--- config.mk ---
export PLATFORM = asap7
export DESIGN_NAME = if_stage_flat
export DESIGN_NICKNAME = d
export VERILOG_FILES = /design/src/rtl/if_stage_if.sv /design/src/rtl/if_stage.sv /design/src/flat_wrapper.sv
export SDC_FILE = /design/constraint.sdc
export NUM_CORES = 1
export LEC_CHECK = 0
export BUFFER_PORTS_ARGS = -buffer_cell BUFx2_ASAP7_75t_R
export CAP_MARGIN = 20
export CORE_UTILIZATION = 45
export CORNER = TC
export DETAILED_ROUTE_END_ITERATION = 12
export PLACE_DENSITY = 0.71
export SLEW_MARGIN = 10
export SYNTH_ARGS = -nofsm -noshare
export SYNTH_HDL_FRONTEND = slang
export SYNTH_SLANG_ARGS = --single-unit
--- constraint.sdc ---
# times in ps, capacitances in fF
create_clock -name clk -period 500 [get_ports clk]
set_clock_uncertainty 15 [all_clocks]
set_input_delay 25 -clock clk [delete_from_list [all_inputs] [get_ports clk]]
set_output_delay 25 -clock clk [all_outputs]
set_load 2 [all_outputs]
--- src/rtl/if_stage_if.sv ---
// Instruction-memory bus between the fetch stage and the instruction memory.
// The fetch stage drives a byte address; the memory answers combinationally.
interface if_stage_if;
   logic [31:0] imem_addr;
   logic [31:0] imem_data;

   modport master (output imem_addr, input imem_data);
   modport slave  (input imem_addr, output imem_data);
endinterface

--- src/rtl/if_stage.sv ---
// MIPS instruction-fetch stage: owns the PC, reads instruction memory and fills IF/ID.
// state | meaning
// RUN   | fetching; redirect > stall > illegal-PC halt > normal fetch
// HALT  | illegal PC seen; PC held, IF/ID empty, only a redirect restarts fetch
module if_stage #(
   parameter logic [31:0] RESET_PC   = 32'h0000_0000,
   parameter int          IMEM_BYTES = 512
) (
   input  logic              clk,
   input  logic              reset_n,
   if_stage_if.master        imem,
   input  logic              stall,
   input  logic              redirect_valid,
   input  logic [31:0]       redirect_pc,
   output logic              id_valid,
   output logic [31:0]       id_instr,
   output logic [31:0]       id_pc,
   output logic [31:0]       id_pc_plus4,
   output logic              fetch_fault,
   output logic [31:0]       fetch_count
);

   typedef enum logic {RUN, HALT} state_t;

   localparam logic [31:0] LAST_WORD = 32'(IMEM_BYTES) - 32'd4;

   state_t      state_q;
   logic [31:0] pc_q;
   logic        id_valid_q;
   logic [31:0] id_instr_q;
   logic [31:0] id_pc_q;
   logic [31:0] id_pc_plus4_q;
   logic        fault_q;
   logic [31:0] count_q;
   logic        illegal;

   // Unsigned compare on the full PC, so high addresses never alias back into range.
   assign illegal        = (pc_q[1:0] != 2'b00) || (pc_q > LAST_WORD);
   assign imem.imem_addr = pc_q;

   always_ff @(posedge clk or negedge reset_n) begin
      if (!reset_n) begin
         state_q       <= RUN;
         pc_q          <= RESET_PC;
         id_valid_q    <= 1'b0;
         id_instr_q    <= 32'h0;
         id_pc_q       <= 32'h0;
         id_pc_plus4_q <= 32'h0;
         fault_q       <= 1'b0;
         count_q       <= 32'h0;
      end else begin
         case (state_q)
            RUN: begin
               if (redirect_valid) begin
                  pc_q       <= redirect_pc;
                  id_valid_q <= 1'b0;
                  id_instr_q <= 32'h0;
               end else if (stall) begin
                  pc_q <= pc_q;
               end else if (illegal) begin
                  state_q    <= HALT;
                  fault_q    <= 1'b1;
                  id_valid_q <= 1'b0;
                  id_instr_q <= 32'h0;
               end else begin
                  pc_q          <= pc_q + 32'd4;
                  id_valid_q    <= 1'b1;
                  id_instr_q    <= imem.imem_data;
                  id_pc_q       <= pc_q;
                  id_pc_plus4_q <= pc_q + 32'd4;
                  count_q       <= count_q + 32'd1;
               end
            end
            HALT: begin
               // The new PC is not checked here; RUN re-evaluates it on the next edge.
               if (redirect_valid) begin
                  pc_q    <= redirect_pc;
                  state_q <= RUN;
                  fault_q <= 1'b0;
               end
            end
            default: state_q <= RUN;
         endcase
      end
   end

   assign id_valid    = id_valid_q;
   assign id_instr    = id_instr_q;
   assign id_pc       = id_pc_q;
   assign id_pc_plus4 = id_pc_plus4_q;
   assign fetch_fault = fault_q;
   assign fetch_count = count_q;

endmodule

--- src/flat_wrapper.sv ---
// flat-port wrapper written by rule: the top's interface ports become plain ports
module if_stage_flat 
#(
   parameter logic [31:0] RESET_PC   = 32'h0000_0000,
   parameter int          IMEM_BYTES = 512
)
  (clk, reset_n, stall, redirect_valid, redirect_pc, id_valid, id_instr, id_pc, id_pc_plus4, fetch_fault, fetch_count, imem_imem_addr, imem_imem_data);
  if_stage_if imem_i ();
  input  logic clk;
  input  logic reset_n;
  input  logic stall;
  input  logic redirect_valid;
  input  logic [31:0] redirect_pc;
  output logic id_valid;
  output logic [31:0] id_instr;
  output logic [31:0] id_pc;
  output logic [31:0] id_pc_plus4;
  output logic fetch_fault;
  output logic [31:0] fetch_count;
  output wire logic [$bits(imem_i.imem_addr)-1:0] imem_imem_addr;
  input wire logic [$bits(imem_i.imem_data)-1:0] imem_imem_data;
  assign imem_imem_addr = imem_i.imem_addr;
  assign imem_i.imem_data = imem_imem_data;
  if_stage #(.RESET_PC(RESET_PC), .IMEM_BYTES(IMEM_BYTES)) u_core (.clk(clk), .reset_n(reset_n), .imem(imem_i), .stall(stall), .redirect_valid(redirect_valid), .redirect_pc(redirect_pc), .id_valid(id_valid), .id_instr(id_instr), .id_pc(id_pc), .id_pc_plus4(id_pc_plus4), .fetch_fault(fetch_fault), .fetch_count(fetch_count));
endmodule
Word-level counts from Yosys, hierarchy flattened
Index checks and enable logic that the tools add are counted.
{"block": "classes", "addsub": 2, "magnitude_cmp": 1, "n_eq_ne": 7, "muxes": 21, "n_bitwise": 4, "reduce_logical": 6}
{"op": "$mux W32", "n": 7}
{"op": "$pmux W32 S2", "n": 1}
{"op": "$add A32 B1 Y32 const B", "n": 1}
{"op": "$add A32 B3 Y32 const B", "n": 1}
{"op": "$gt A32 B9 Y1 const B", "n": 1}
{"op": "$mux W1", "n": 11}
{"op": "$reduce_and A4 Y1", "n": 2}
{"op": "$ne A2 B2 Y1 const B", "n": 3}
{"op": "$ne A3 B3 Y1 const B", "n": 2}
{"op": "$ne A2 B1 Y1 const B", "n": 2}
{"op": "$not A1 Y1", "n": 4}
{"op": "$pmux W1 S2", "n": 2}
{"op": "$reduce_and A3 Y1", "n": 1}
{"op": "$reduce_and A2 Y1", "n": 1}
{"op": "$reduce_bool A2 Y1", "n": 1}
{"op": "$logic_or A1 B1 Y1", "n": 1}
{"block": "word_totals", "ff_bits": 163, "word_cells": 49}

Longest topological paths before layout
Gate-level depths: netlist of run 1.
{"block": "depth", "ltp_word": 6, "depth_mapped": 7, "ltp_nobuf": 5}

Worst setup path before layout of run 1
Ideal clock, no wire load.
{"block": "synth_path", "path_type": "reg2reg", "from": "register u_core.count_q[5], in the netlist u_core.fetch_count[5]", "to": "register u_core.count_q[28], in the netlist u_core.fetch_count[28]", "setup_ps": 27.7, "arrival_ps": 274.4, "setup_slack_ps": 182.9, "path_stages_with_launch": 6, "path_cell_list": "DFFASRHQNx1 > OR4x1 > OR2x2 > OR4x1 > OR5x1 > XNOR2x1"}
{"block": "synth_between", "elab_chain_cells": 1}
{"item": "start, declared", "line_no": "if_stage.sv:34", "rtl": "logic [31:0] count_q;"}
{"item": "start signal, assigned", "line_no": "if_stage.sv:71", "rtl": "count_q <= count_q + 32'd1;"}
{"item": "$add A32 B1 Y32", "line_no": "if_stage.sv:71"}
Every way passes these cells.
A chain may end at the register's enable or synchronous reset.

Worst setup path after layout of run 1
{"block": "layout_path", "from": "register u_core.pc_q[25], in the netlist u_core.imem.imem_addr[25]", "to": "register u_core.id_pc_q[4], in the netlist u_core.id_pc[4]"}
{"block": "layout_between", "elab_chain_cells": 4}
{"item": "start, declared", "line_no": "if_stage.sv:28", "rtl": "logic [31:0] pc_q;"}
{"item": "start signal, assigned", "line_no": "if_stage.sv:55", "rtl": "pc_q <= redirect_pc;"}
{"item": "start signal, assigned", "line_no": "if_stage.sv:59", "rtl": "pc_q <= pc_q;"}
{"item": "start signal, assigned", "line_no": "if_stage.sv:66", "rtl": "pc_q <= pc_q + 32'd4;"}
{"item": "$gt A32 B9 Y1", "line_no": "if_stage.sv:38", "rtl": "assign illegal = (pc_q[1:0] != 2'b00) || (pc_q > LAST_WORD);"}
{"item": "$logic_or A1 B1 Y1", "line_no": "if_stage.sv:38"}
{"item": "$not A1 Y1 (no source line)"}
{"item": "$reduce_and A4 Y1 (no source line)"}
{"item": "end signal, assigned", "line_no": "if_stage.sv:69", "rtl": "id_pc_q <= pc_q;"}
{"item": "end, declared", "line_no": "if_stage.sv:31", "rtl": "logic [31:0] id_pc_q;"}
Every way passes these cells.

==> flow_summary.ini, run 1 <==
[floorplanning]
die_area_um2 = 299
rows = 56
dieHeight_um = 17.3
die_x_um = 17.3
start_util = 0.458
coreArea_um2 = 230
ios = 230

[cells_and_area]
fill_cells = 1131
syn_to_final_growth_pct = 46.6
final_common_cell = BUFx2
layout.nets = 1374
insertedDiodeCount = 0
final_cell_mix = 481 x BUFx2, 165 x INVx1, 161 x DFFASRHQNx1, 161 x TIEHIx1, 59 x AND2x2
drive_gt1_frac = 0.484
postLayoutCoreUtil = 0.671

[clock_network]
worstSkewPairLatency_ps = 85
post-cts-setup-buffers = 0
h-tree-depth = 4
cts.sinks = 161
cts.clk_slew.worst_paths_ps = 18
holdBufCountCts = 236
cts_tree = done
cts_root_buf = BUFx4
ctsLongestPathBuffers = 2
cts_buffers = 17

[logic_synthesis]
synth.avg_cell_area_um2 = 0.156
yosysSeqAreaShare = 0.579
yosys_warnings = 1
synth_cells = 675
syn-cell-area_um2 = 105
ys_ff_latch = 161
synth.distinct_cells = 33

[placed_design]
globalplace.congestion = 0.530
hpwl_um = 1700
io_buffers = 229

[critical_path]
worstSetupEndpointType = register
worstPathMaxFanout = 17
cp.arrival_ps = 421
cp-start-kind = register
critical_path_class = reg2reg
path_cells = AND4x1, AND4x2, AND3x1, BUFx3, OA21x2
slowest_stage = DFFASRHQNx1
required_ps = 550
cpPeakStageDelay_ps = 78

[route]
routedWlPerCell_um = 1.90
drtIter0Drc = 133
num_vias = 8853
drc = 0
wl_um = 2720
vias_per_cell = 6.19
drt-pass1-iter-count = 3
ant_nets = 0

[sta]
finalCritPeriodShare = 0.741
tns_ps = 0
rsz0062_at_grt = no
worst_slew_pin_slew_ps = 248
period_needed_ps = 371
setup_viol = 0
relSlewSlack = 0.224
hold_viol = 0
slew_viol_final = 0
max_freq_mhz = 2700

[global_route]
use_m4 = 0.0392
use_m3 = 0.229
grt_usage = 0.109
m2_usage = 0.237
top_usage_layer = M2
gr-total-overflow = 0
grt_pass1_vias = 8382
grt_first_pass_wirelength_um = 4230
grt_max_degree = 87

[power]
powerDensity_nw_per_um2 = 4640
max-vdd-ir-drop_v = 0.00174
leakage_uw = 0.120

[job]
max-cap-violations = 0

[min_path]
hold_class = in2reg

[outcome]
status = finished clean
-- cells in the mapped netlist --
master / instances / area, µm²
AND2x2: 59 / 5.16
AND3x1: 11 / 0.962
AND4x1: 8 / 0.816
AND4x2: 1 / 0.117
AND5x1: 4 / 0.467
AND5x2: 1 / 0.292
AO21x1: 24 / 2.10
AO221x1: 1 / 0.146
AO22x1: 10 / 1.31
AO32x1: 32 / 3.73
AOI21x1: 2 / 0.233
AOI22x1: 10 / 1.46
BUFx2: 30 / 2.19
BUFx3: 5 / 0.437
BUFx6f: 1 / 0.146
DFFASRHQNx1: 161 / 61.0
INVx1: 165 / 7.22
NAND2x1: 16 / 1.40
NAND3x2: 1 / 0.292
NOR2x1: 4 / 0.350
NOR3x1: 1 / 0.160
OA21x2: 21 / 2.14
OA22x2: 4 / 0.583
OAI21x1: 8 / 0.933
OAI22x1: 6 / 0.875
OR2x2: 7 / 0.612
OR3x1: 16 / 1.40
OR3x2: 1 / 0.102
OR4x1: 17 / 1.74
OR5x1: 16 / 1.87
TIEHIx1: 1 / 0.0437
XNOR2x1: 7 / 1.22
XNOR2x2: 24 / 3.85
-- routing by layer --
| metal | routed length [µm] | vias up |
|---|---|---|
| M7 | 0 | - |
| M6 | 0 | 0 |
| M5 | 80 | 0 |
| M4 | 316 | 112 |
| M3 | 1410 | 672 |
| M2 | 911 | 4788 |
| M1 | - | 3281 |
-- state kept, by name (all words and copies together) (netlist names) --
signal                 cells
u_core.fetch_count        32
u_core.id_instr           32
u_core.imem.imem_addr     32
u_core.id_valid            1
u_core.state_q             1
u_core.id_pc_plus4        32
u_core.fetch_fault         1
u_core.id_pc              30
-- final timing paths --
path	start	depth (start not counted)	slack, ps	end
setup / recovery	u_core.imem.imem_addr[25]	5	129	u_core.id_pc[4]
hold / removal	redirect_pc[2]	5	4	u_core.imem.imem_addr[2]
setup reg to reg	u_core.imem.imem_addr[25]	5	129	u_core.id_pc[4]
hold reg to reg	u_core.id_pc_plus4[7]	1	43	u_core.id_pc_plus4[7]
max in group asynchronous	reset_n	6	368	u_core.id_pc_plus4[5]
min in group asynchronous	reset_n	6	8	u_core.id_pc_plus4[16]
-- power breakdown --
| group | switching (µW) | internal (µW) | total, µW | leakage, µW |
|---|---|---|---|---|
| Clock | 166 | 166 | 332 | 0.00718 |
| Sequential | 15.1 | 249 | 264 | 0.0248 |
| Combinational | 62.5 | 59.1 | 122 | 0.0881 |
-- final cells by class --
type,instances,area [µm²],share of cell area
flip-flops and latches,161,61.0,0.395
repair buffers,488,35.9,0.232
well taps,112,3.27,0.0211
clock inverters,14,2.10,0.0136
clock buffers,18,3.57,0.0231
inverters,165,7.22,0.0467
tie cells,161,7.04,0.0456
multi-input cells,312,34.3,0.222
-- critical path, delay by kind of cell (launching register included) --
family	cells	cell delay [ps]
AOI/OAI and AO/OA	1	31
and+or+nand+nor	3	166
buffers and inverters	1	55
DFF	1	78
-- cells by family (layout without fill, tap and decap cells) --
| group | after synthesis | in the layout | share of synthesized area |
|---|---|---|---|
| buffers and inverters | 201 | 685 | 0.0948 |
| DFF | 161 | 161 | 0.579 |
| AOI/OAI and AO/OA | 118 | 118 | 0.128 |
| xor gates and xnor gates | 31 | 31 | 0.0481 |
| other | 1 | 161 | 0.000415 |
| and+or+nand+nor | 163 | 163 | 0.149 |
-- through the flow --
step | cells | instance area [µm²] | total power (µW) | worst slack [ps] | hold WS (ps)
2_1_floorplan | 835 | 112 | 325 | 183 | -11.2
3_3_place_gp | 1145 | 130 | 356 | 136 | 35.0
3_5_place_dp | 1145 | 130 | 356 | 130 | 35.2
4_1_cts | 1413 | 153 | 715 | 131 | -3.81
5_1_grt | 1431 | 154 | 738 | 120 | 0.495
6_report | 1431 | 154 | 717 | 129 | 4.26
(Power assumes the default switching activity.)
==> run 2: changes to the inputs <==
--- a/config.mk
+++ b/config.mk
@@ -5,12 +5,13 @@
 export SDC_FILE = /design/constraint.sdc
 export NUM_CORES = 1
 export LEC_CHECK = 0
+export ABC_AREA = 1
 export BUFFER_PORTS_ARGS = -buffer_cell BUFx2_ASAP7_75t_R
 export CAP_MARGIN = 20
 export CORE_UTILIZATION = 45
 export CORNER = TC
 export DETAILED_ROUTE_END_ITERATION = 12
-export PLACE_DENSITY = 0.71
+export PLACE_DENSITY = 0.69
 export SLEW_MARGIN = 10
 export SYNTH_ARGS = -nofsm -noshare
 export SYNTH_HDL_FRONTEND = slang
==> constraint.sdc (replaced) <==
# times in ps, capacitances in fF
create_clock -name clk -period 372 [get_ports clk]
set_clock_uncertainty 15 [all_clocks]
set_input_delay 18.6 -clock clk [delete_from_list [all_inputs] [get_ports clk]]
set_output_delay 18.6 -clock clk [all_outputs]
set_load 2 [all_outputs]
==> flow_summary.ini, run 2 <==
[power]
clkPwrFrac = 0.417
p_sw_uw = 411
intPower_uw = 714
finalPower_uw = 1130
seqPwrFrac = 0.366
p_sw_frac = 0.365
powerDensity_nw_per_um2 = 5750
comb_power_share = 0.217
leakage_uw = 0.155
max-vdd-ir-drop_v = 0.00431

[floorplanning]
coreArea_um2 = 313
rows = 65
start_util = 0.460
ios = 230
die_x_um = 19.9
die_area_um2 = 395
dieHeight_um = 19.9

[route]
wl_um = 3450
vias_per_cell = 6.08
drtIter0Drc = 250
drt-pass1-iter-count = 4
routedWlPerCell_um = 1.87
drc = 0
num_vias = 11200
m4WireLength_um = 325
wl_m2_um = 1210
ant_nets = 0
wl_m3_um = 1770

[logic_synthesis]
synth_top_area_frac = 0.424
synth.avg_cell_area_um2 = 0.136
yosys_warnings = 1
syn-cell-area_um2 = 144
ys_top_cells_by_count = 186 x INVx1, 175 x NOR2x1, 161 x DFFASRHQNx1, 135 x NAND2x1, 102 x OAI21x1
ys_ff_latch = 161
synth_most_common_cell = INVx1
synth.distinct_cells = 26
synth_top_cell_by_area = DFFASRHQNx1
synth_area_leaders = DFFASRHQNx1 42%, NOR2x1 11%, OAI21x1 8.3%
synth_flop_cell = DFFASRHQNx1
synth-async-reset-ratio = 1.00
synth_cells = 1059
yosysSeqAreaShare = 0.424

[cells_and_area]
postLayoutCoreUtil = 0.625
drive_gt1_frac = 0.381
fill_cells = 1636
layout.nets = 1773
final_cell_mix = 500 x BUFx2, 184 x INVx1, 175 x NOR2x1
insertedDiodeCount = 0
register_area_um2 = 61.0
multi_input_area_um2 = 69.2
final_common_cell = BUFx2
syn_to_final_growth_pct = 36.0

[clock_network]
cts_tree = done
worstSkewPairLatency_ps = 88
cts.sinks = 161
cts_root_buf = BUFx4
cts.clk_slew.worst_paths_ps = 20
h-tree-depth = 4
post-cts-setup-buffers = 0
ctsLongestPathBuffers = 2
cts_buffers = 17

[outcome]
status = finished clean

[placed_design]
io_buffers = 229
hpwl_um = 2430
globalplace.congestion = 0.577

[global_route]
grt_max_degree = 58
grt_first_pass_wirelength_um = 5360
grt_pass1_vias = 10600
gr-total-overflow = 0
grt_usage = 0.107

[critical_path]
worstPathMaxFanout = 51
cp.arrival_ps = 431
worstSetupEndpointType = register
required_ps = 436
critical_path_class = reg2reg
cp-start-kind = register

[sta]
finalCritPeriodShare = 0.987
slew_viol_final = 0
relSlewSlack = 0.187
hold_viol = 0
worst_slew_pin_slew_ps = 260
max_freq_mhz = 2720
rsz0062_at_grt = no
period_needed_ps = 367
setup_viol = 0
tns_ps = 0

[min_path]
hold_class = in2reg

[job]
max-cap-violations = 0
## run 2: layout make-up
type | instances | share of cell area
Clock inverter | 15 | 0.0198
Clock buffer | 17 | 0.0172
Sequential cell | 161 | 0.312
Timing Repair Buffer | 522 | 0.199
Tie cell | 161 | 0.0360
Inverter | 187 | 0.0423
Multi-Input combinational cell | 655 | 0.354
Tap cell | 130 | 0.0194
## run 2: repair_timing
| item | 4_1_cts | 5_1_grt |
|---|---|---|
| hold buffers | 270 | 2 |
| gates resized for setup | 0 | 0 |
| hold endpoints to repair | 123 | 2 |
## run 2: worst paths after layout
check,end,slack [ps],startpoint,depth (start not counted)
setup / recovery,u_core.id_instr[23],5,u_core.imem.imem_addr[14],9
max in group asynchronous,u_core.id_instr[15],250,reset_n,5
min in group asynchronous,u_core.fetch_fault,13,reset_n,6
hold / removal,u_core.imem.imem_addr[0],4,redirect_valid,5
setup reg to reg,u_core.id_instr[23],5,u_core.imem.imem_addr[14],9
hold reg to reg,u_core.id_pc[8],41,u_core.id_pc[8],1
## run 2: metal layers
| metal | global-route usage | vias to the layer above | share of wire |
|---|---|---|---|
| M1 | - | 4340 | - |
| M2 | 0.233 | 6099 | 0.35 |
| M3 | 0.228 | 656 | 0.51 |
| M4 | 0.0287 | 146 | 0.094 |
| M5 | 0.0313 | 2 | 0.043 |
| M6 | 0 | 2 | 0 |
| M7 | 0.00144 | - | 0.0017 |
## run 2: worst max-delay path, cell delays in order, from the launching register on
cell	delay, ps
DFFASRHQNx1	87
NAND2x2	25
NOR2x1	21
NAND2x1	18
NOR2x1	18
NAND2x2	17
NOR2x2	21
BUFx6f	36
AO21x1	44
BUFx2	20
## run 2: kinds of logic after synthesis
kind of cell           synth area share
XOR/XNOR                         0.0357
other                          0.000304
AND/OR/NAND/NOR                   0.296
AO/OA/AOI/OAI                     0.150
flip-flops                        0.424
buffers and inverters            0.0939
## run 2: through the flow
step / hold slack, ps / cell area, µm² / std cells / setup slack (ps)
floorplan: -17.6 / 151 / 1219 / 51.4
global placement: 27.3 / 168 / 1544 / 40.3
detailed placement: 27.5 / 168 / 1544 / 35.9
CTS: 0.0114 / 195 / 1846 / 21.2
global route: 0.762 / 196 / 1848 / 1.25
finish: 3.67 / 196 / 1848 / 5.01
## run 2: power by group through the flow
stage               combinational, µW  clock [µW]  sequential, µW
finish                            244         470             412
global route                      257         492             413
CTS                               242         475             412
detailed placement                194           0             422
global placement                  193           0             421
floorplan                         153           0             410
==> run 3: changes to the inputs <==
--- a/config.mk
+++ b/config.mk
@@ -8,10 +8,12 @@
 export ABC_AREA = 1
 export BUFFER_PORTS_ARGS = -buffer_cell BUFx2_ASAP7_75t_R
 export CAP_MARGIN = 20
-export CORE_UTILIZATION = 45
+export CELL_PAD_IN_SITES_DETAIL_PLACEMENT = 0
+export CELL_PAD_IN_SITES_GLOBAL_PLACEMENT = 2
+export CORE_UTILIZATION = 37
 export CORNER = TC
 export DETAILED_ROUTE_END_ITERATION = 12
-export PLACE_DENSITY = 0.69
+export PLACE_DENSITY_LB_ADDON = 0.1
 export SLEW_MARGIN = 10
 export SYNTH_ARGS = -nofsm -noshare
 export SYNTH_HDL_FRONTEND = slang
==> flow_summary.ini, run 3 (synthesized netlist as in run 2, its figures left out) <==
[cells_and_area]
register_area_um2 = 61.0
final_cell_mix = 508 x BUFx2, 183 x INVx1, 175 x NOR2x1
insertedDiodeCount = 0
multi_input_area_um2 = 69.2
final_common_cell = BUFx2
syn_to_final_growth_pct = 36.9
fin_area_um2 = 197
layout.nets = 1798
drive_gt1_frac = 0.391
fill_cells = 2209
postLayoutCoreUtil = 0.515

[global_route]
grt_pass1_vias = 10900
use_m4 = 0.0292
grt_max_degree = 42
grt_usage = 0.0940
grt_first_pass_wirelength_um = 5650
gr-total-overflow = 0
m2_usage = 0.203
use_m3 = 0.199
top_usage_layer = M2

[placed_design]
place_ws_ps = 23.6
hpwl_um = 2640
io_buffers = 229
globalplace.congestion = 0.547
place_area_um2 = 170

[floorplanning]
rows = 72
ios = 230
coreArea_um2 = 382
start_util = 0.376
die_x_um = 21.7
die_area_um2 = 471
dieHeight_um = 21.7

[sta]
setup_ws_ps = 12.8
finalHoldWorstSlack_ps = 5.14
period_needed_ps = 359
setup_viol = 0
relSlewSlack = 0.361
slew_viol_final = 0
finalCritPeriodShare = 0.966
tns_ps = 0
hold_viol = 0
rsz0062_at_grt = no
worst_slew_pin_slew_ps = 204
max_freq_mhz = 2780

[route]
wl_um = 3580
routedWlPerCell_um = 1.90
num_vias = 11200
drt-pass1-iter-count = 4
wl_m2_um = 1400
m4WireLength_um = 227
drtIter0Drc = 114
ant_nets = 0
wl_m3_um = 1840
vias_per_cell = 5.92
drc = 0

[clock_network]
cts_buffers = 17
cts_root_buf = BUFx4
ctsLongestPathBuffers = 2
cts.sinks = 161
cts_tree = done
h-tree-depth = 4
cts.clk_slew.worst_paths_ps = 17
worstSkewPairLatency_ps = 88
holdBufCountCts = 279
post-cts-setup-buffers = 0

[critical_path]
required_ps = 436
cp.arrival_ps = 424
worstPathMaxFanout = 25
cp-start-kind = register
critical_path_class = reg2reg
worstSetupEndpointType = register
r2r.worst_path.cells = 8

[power]
max-vdd-ir-drop_v = 0.00284
powerDensity_nw_per_um2 = 5740
leakage_uw = 0.155

[min_path]
worstHoldPathCells = 6
hold_class = in2reg

[job]
max-cap-violations = 0

[outcome]
status = finished clean
run 3: changes by cell type in the layout (fill, tap and decap cells not counted), sizes merged:
cell and delta:
CKINVDC -5, BUF +27, INV +3
run 3: critical path: stages (launching register included):
cell         delay, ps
DFFASRHQNx1         76
NAND2x1             32
NOR2x1              22
NAND2x1             19
NOR2x1              18
NAND2x2             17
NOR2x2              32
BUFx3               59
AO21x1              41
run 3: final timing paths:
check,end,start,slack (ps)
setup / recovery,u_core.id_instr[7],u_core.imem.imem_addr[15],13
setup reg to reg,u_core.id_instr[7],u_core.imem.imem_addr[15],13
hold / removal,u_core.id_instr[17],imem_imem_data[17],5
hold reg to reg,u_core.id_pc_plus4[3],u_core.id_pc_plus4[3],41
min in group asynchronous,u_core.fetch_count[5],reset_n,21
max in group asynchronous,u_core.fetch_count[25],reset_n,203
run 3: final cells by class:
| class | instances | share of cell area |
|---|---|---|
| tie cells | 161 | 0.0358 |
| flip-flops and latches | 161 | 0.310 |
| multi-input cells | 655 | 0.352 |
| inverters | 187 | 0.0421 |
| clock inverters | 13 | 0.0127 |
| repair buffers | 547 | 0.208 |
| well taps | 144 | 0.0213 |
| clock buffers | 19 | 0.0189 |
run 3: stage by stage:
step	power (µW)	cells
after floorplan	564	1219
after global placement	626	1574
after detailed placement	626	1574
after CTS	1140	1885
after global routing	1170	1887
final	1130	1887
run 3: routing by layer:
| layer | share of wire | up-vias |
|---|---|---|
| M6 | 0 | 0 |
| M5 | 0.033 | 0 |
| M7 | 0 | - |
| M4 | 0.063 | 144 |
| M3 | 0.51 | 446 |
| M1 | - | 4390 |
| M2 | 0.39 | 6182 |
run 3: power breakdown:
part | switching [µW] | internal (µW)
sequential | 16.7 | 387
combinational | 148 | 116
clock | 232 | 230
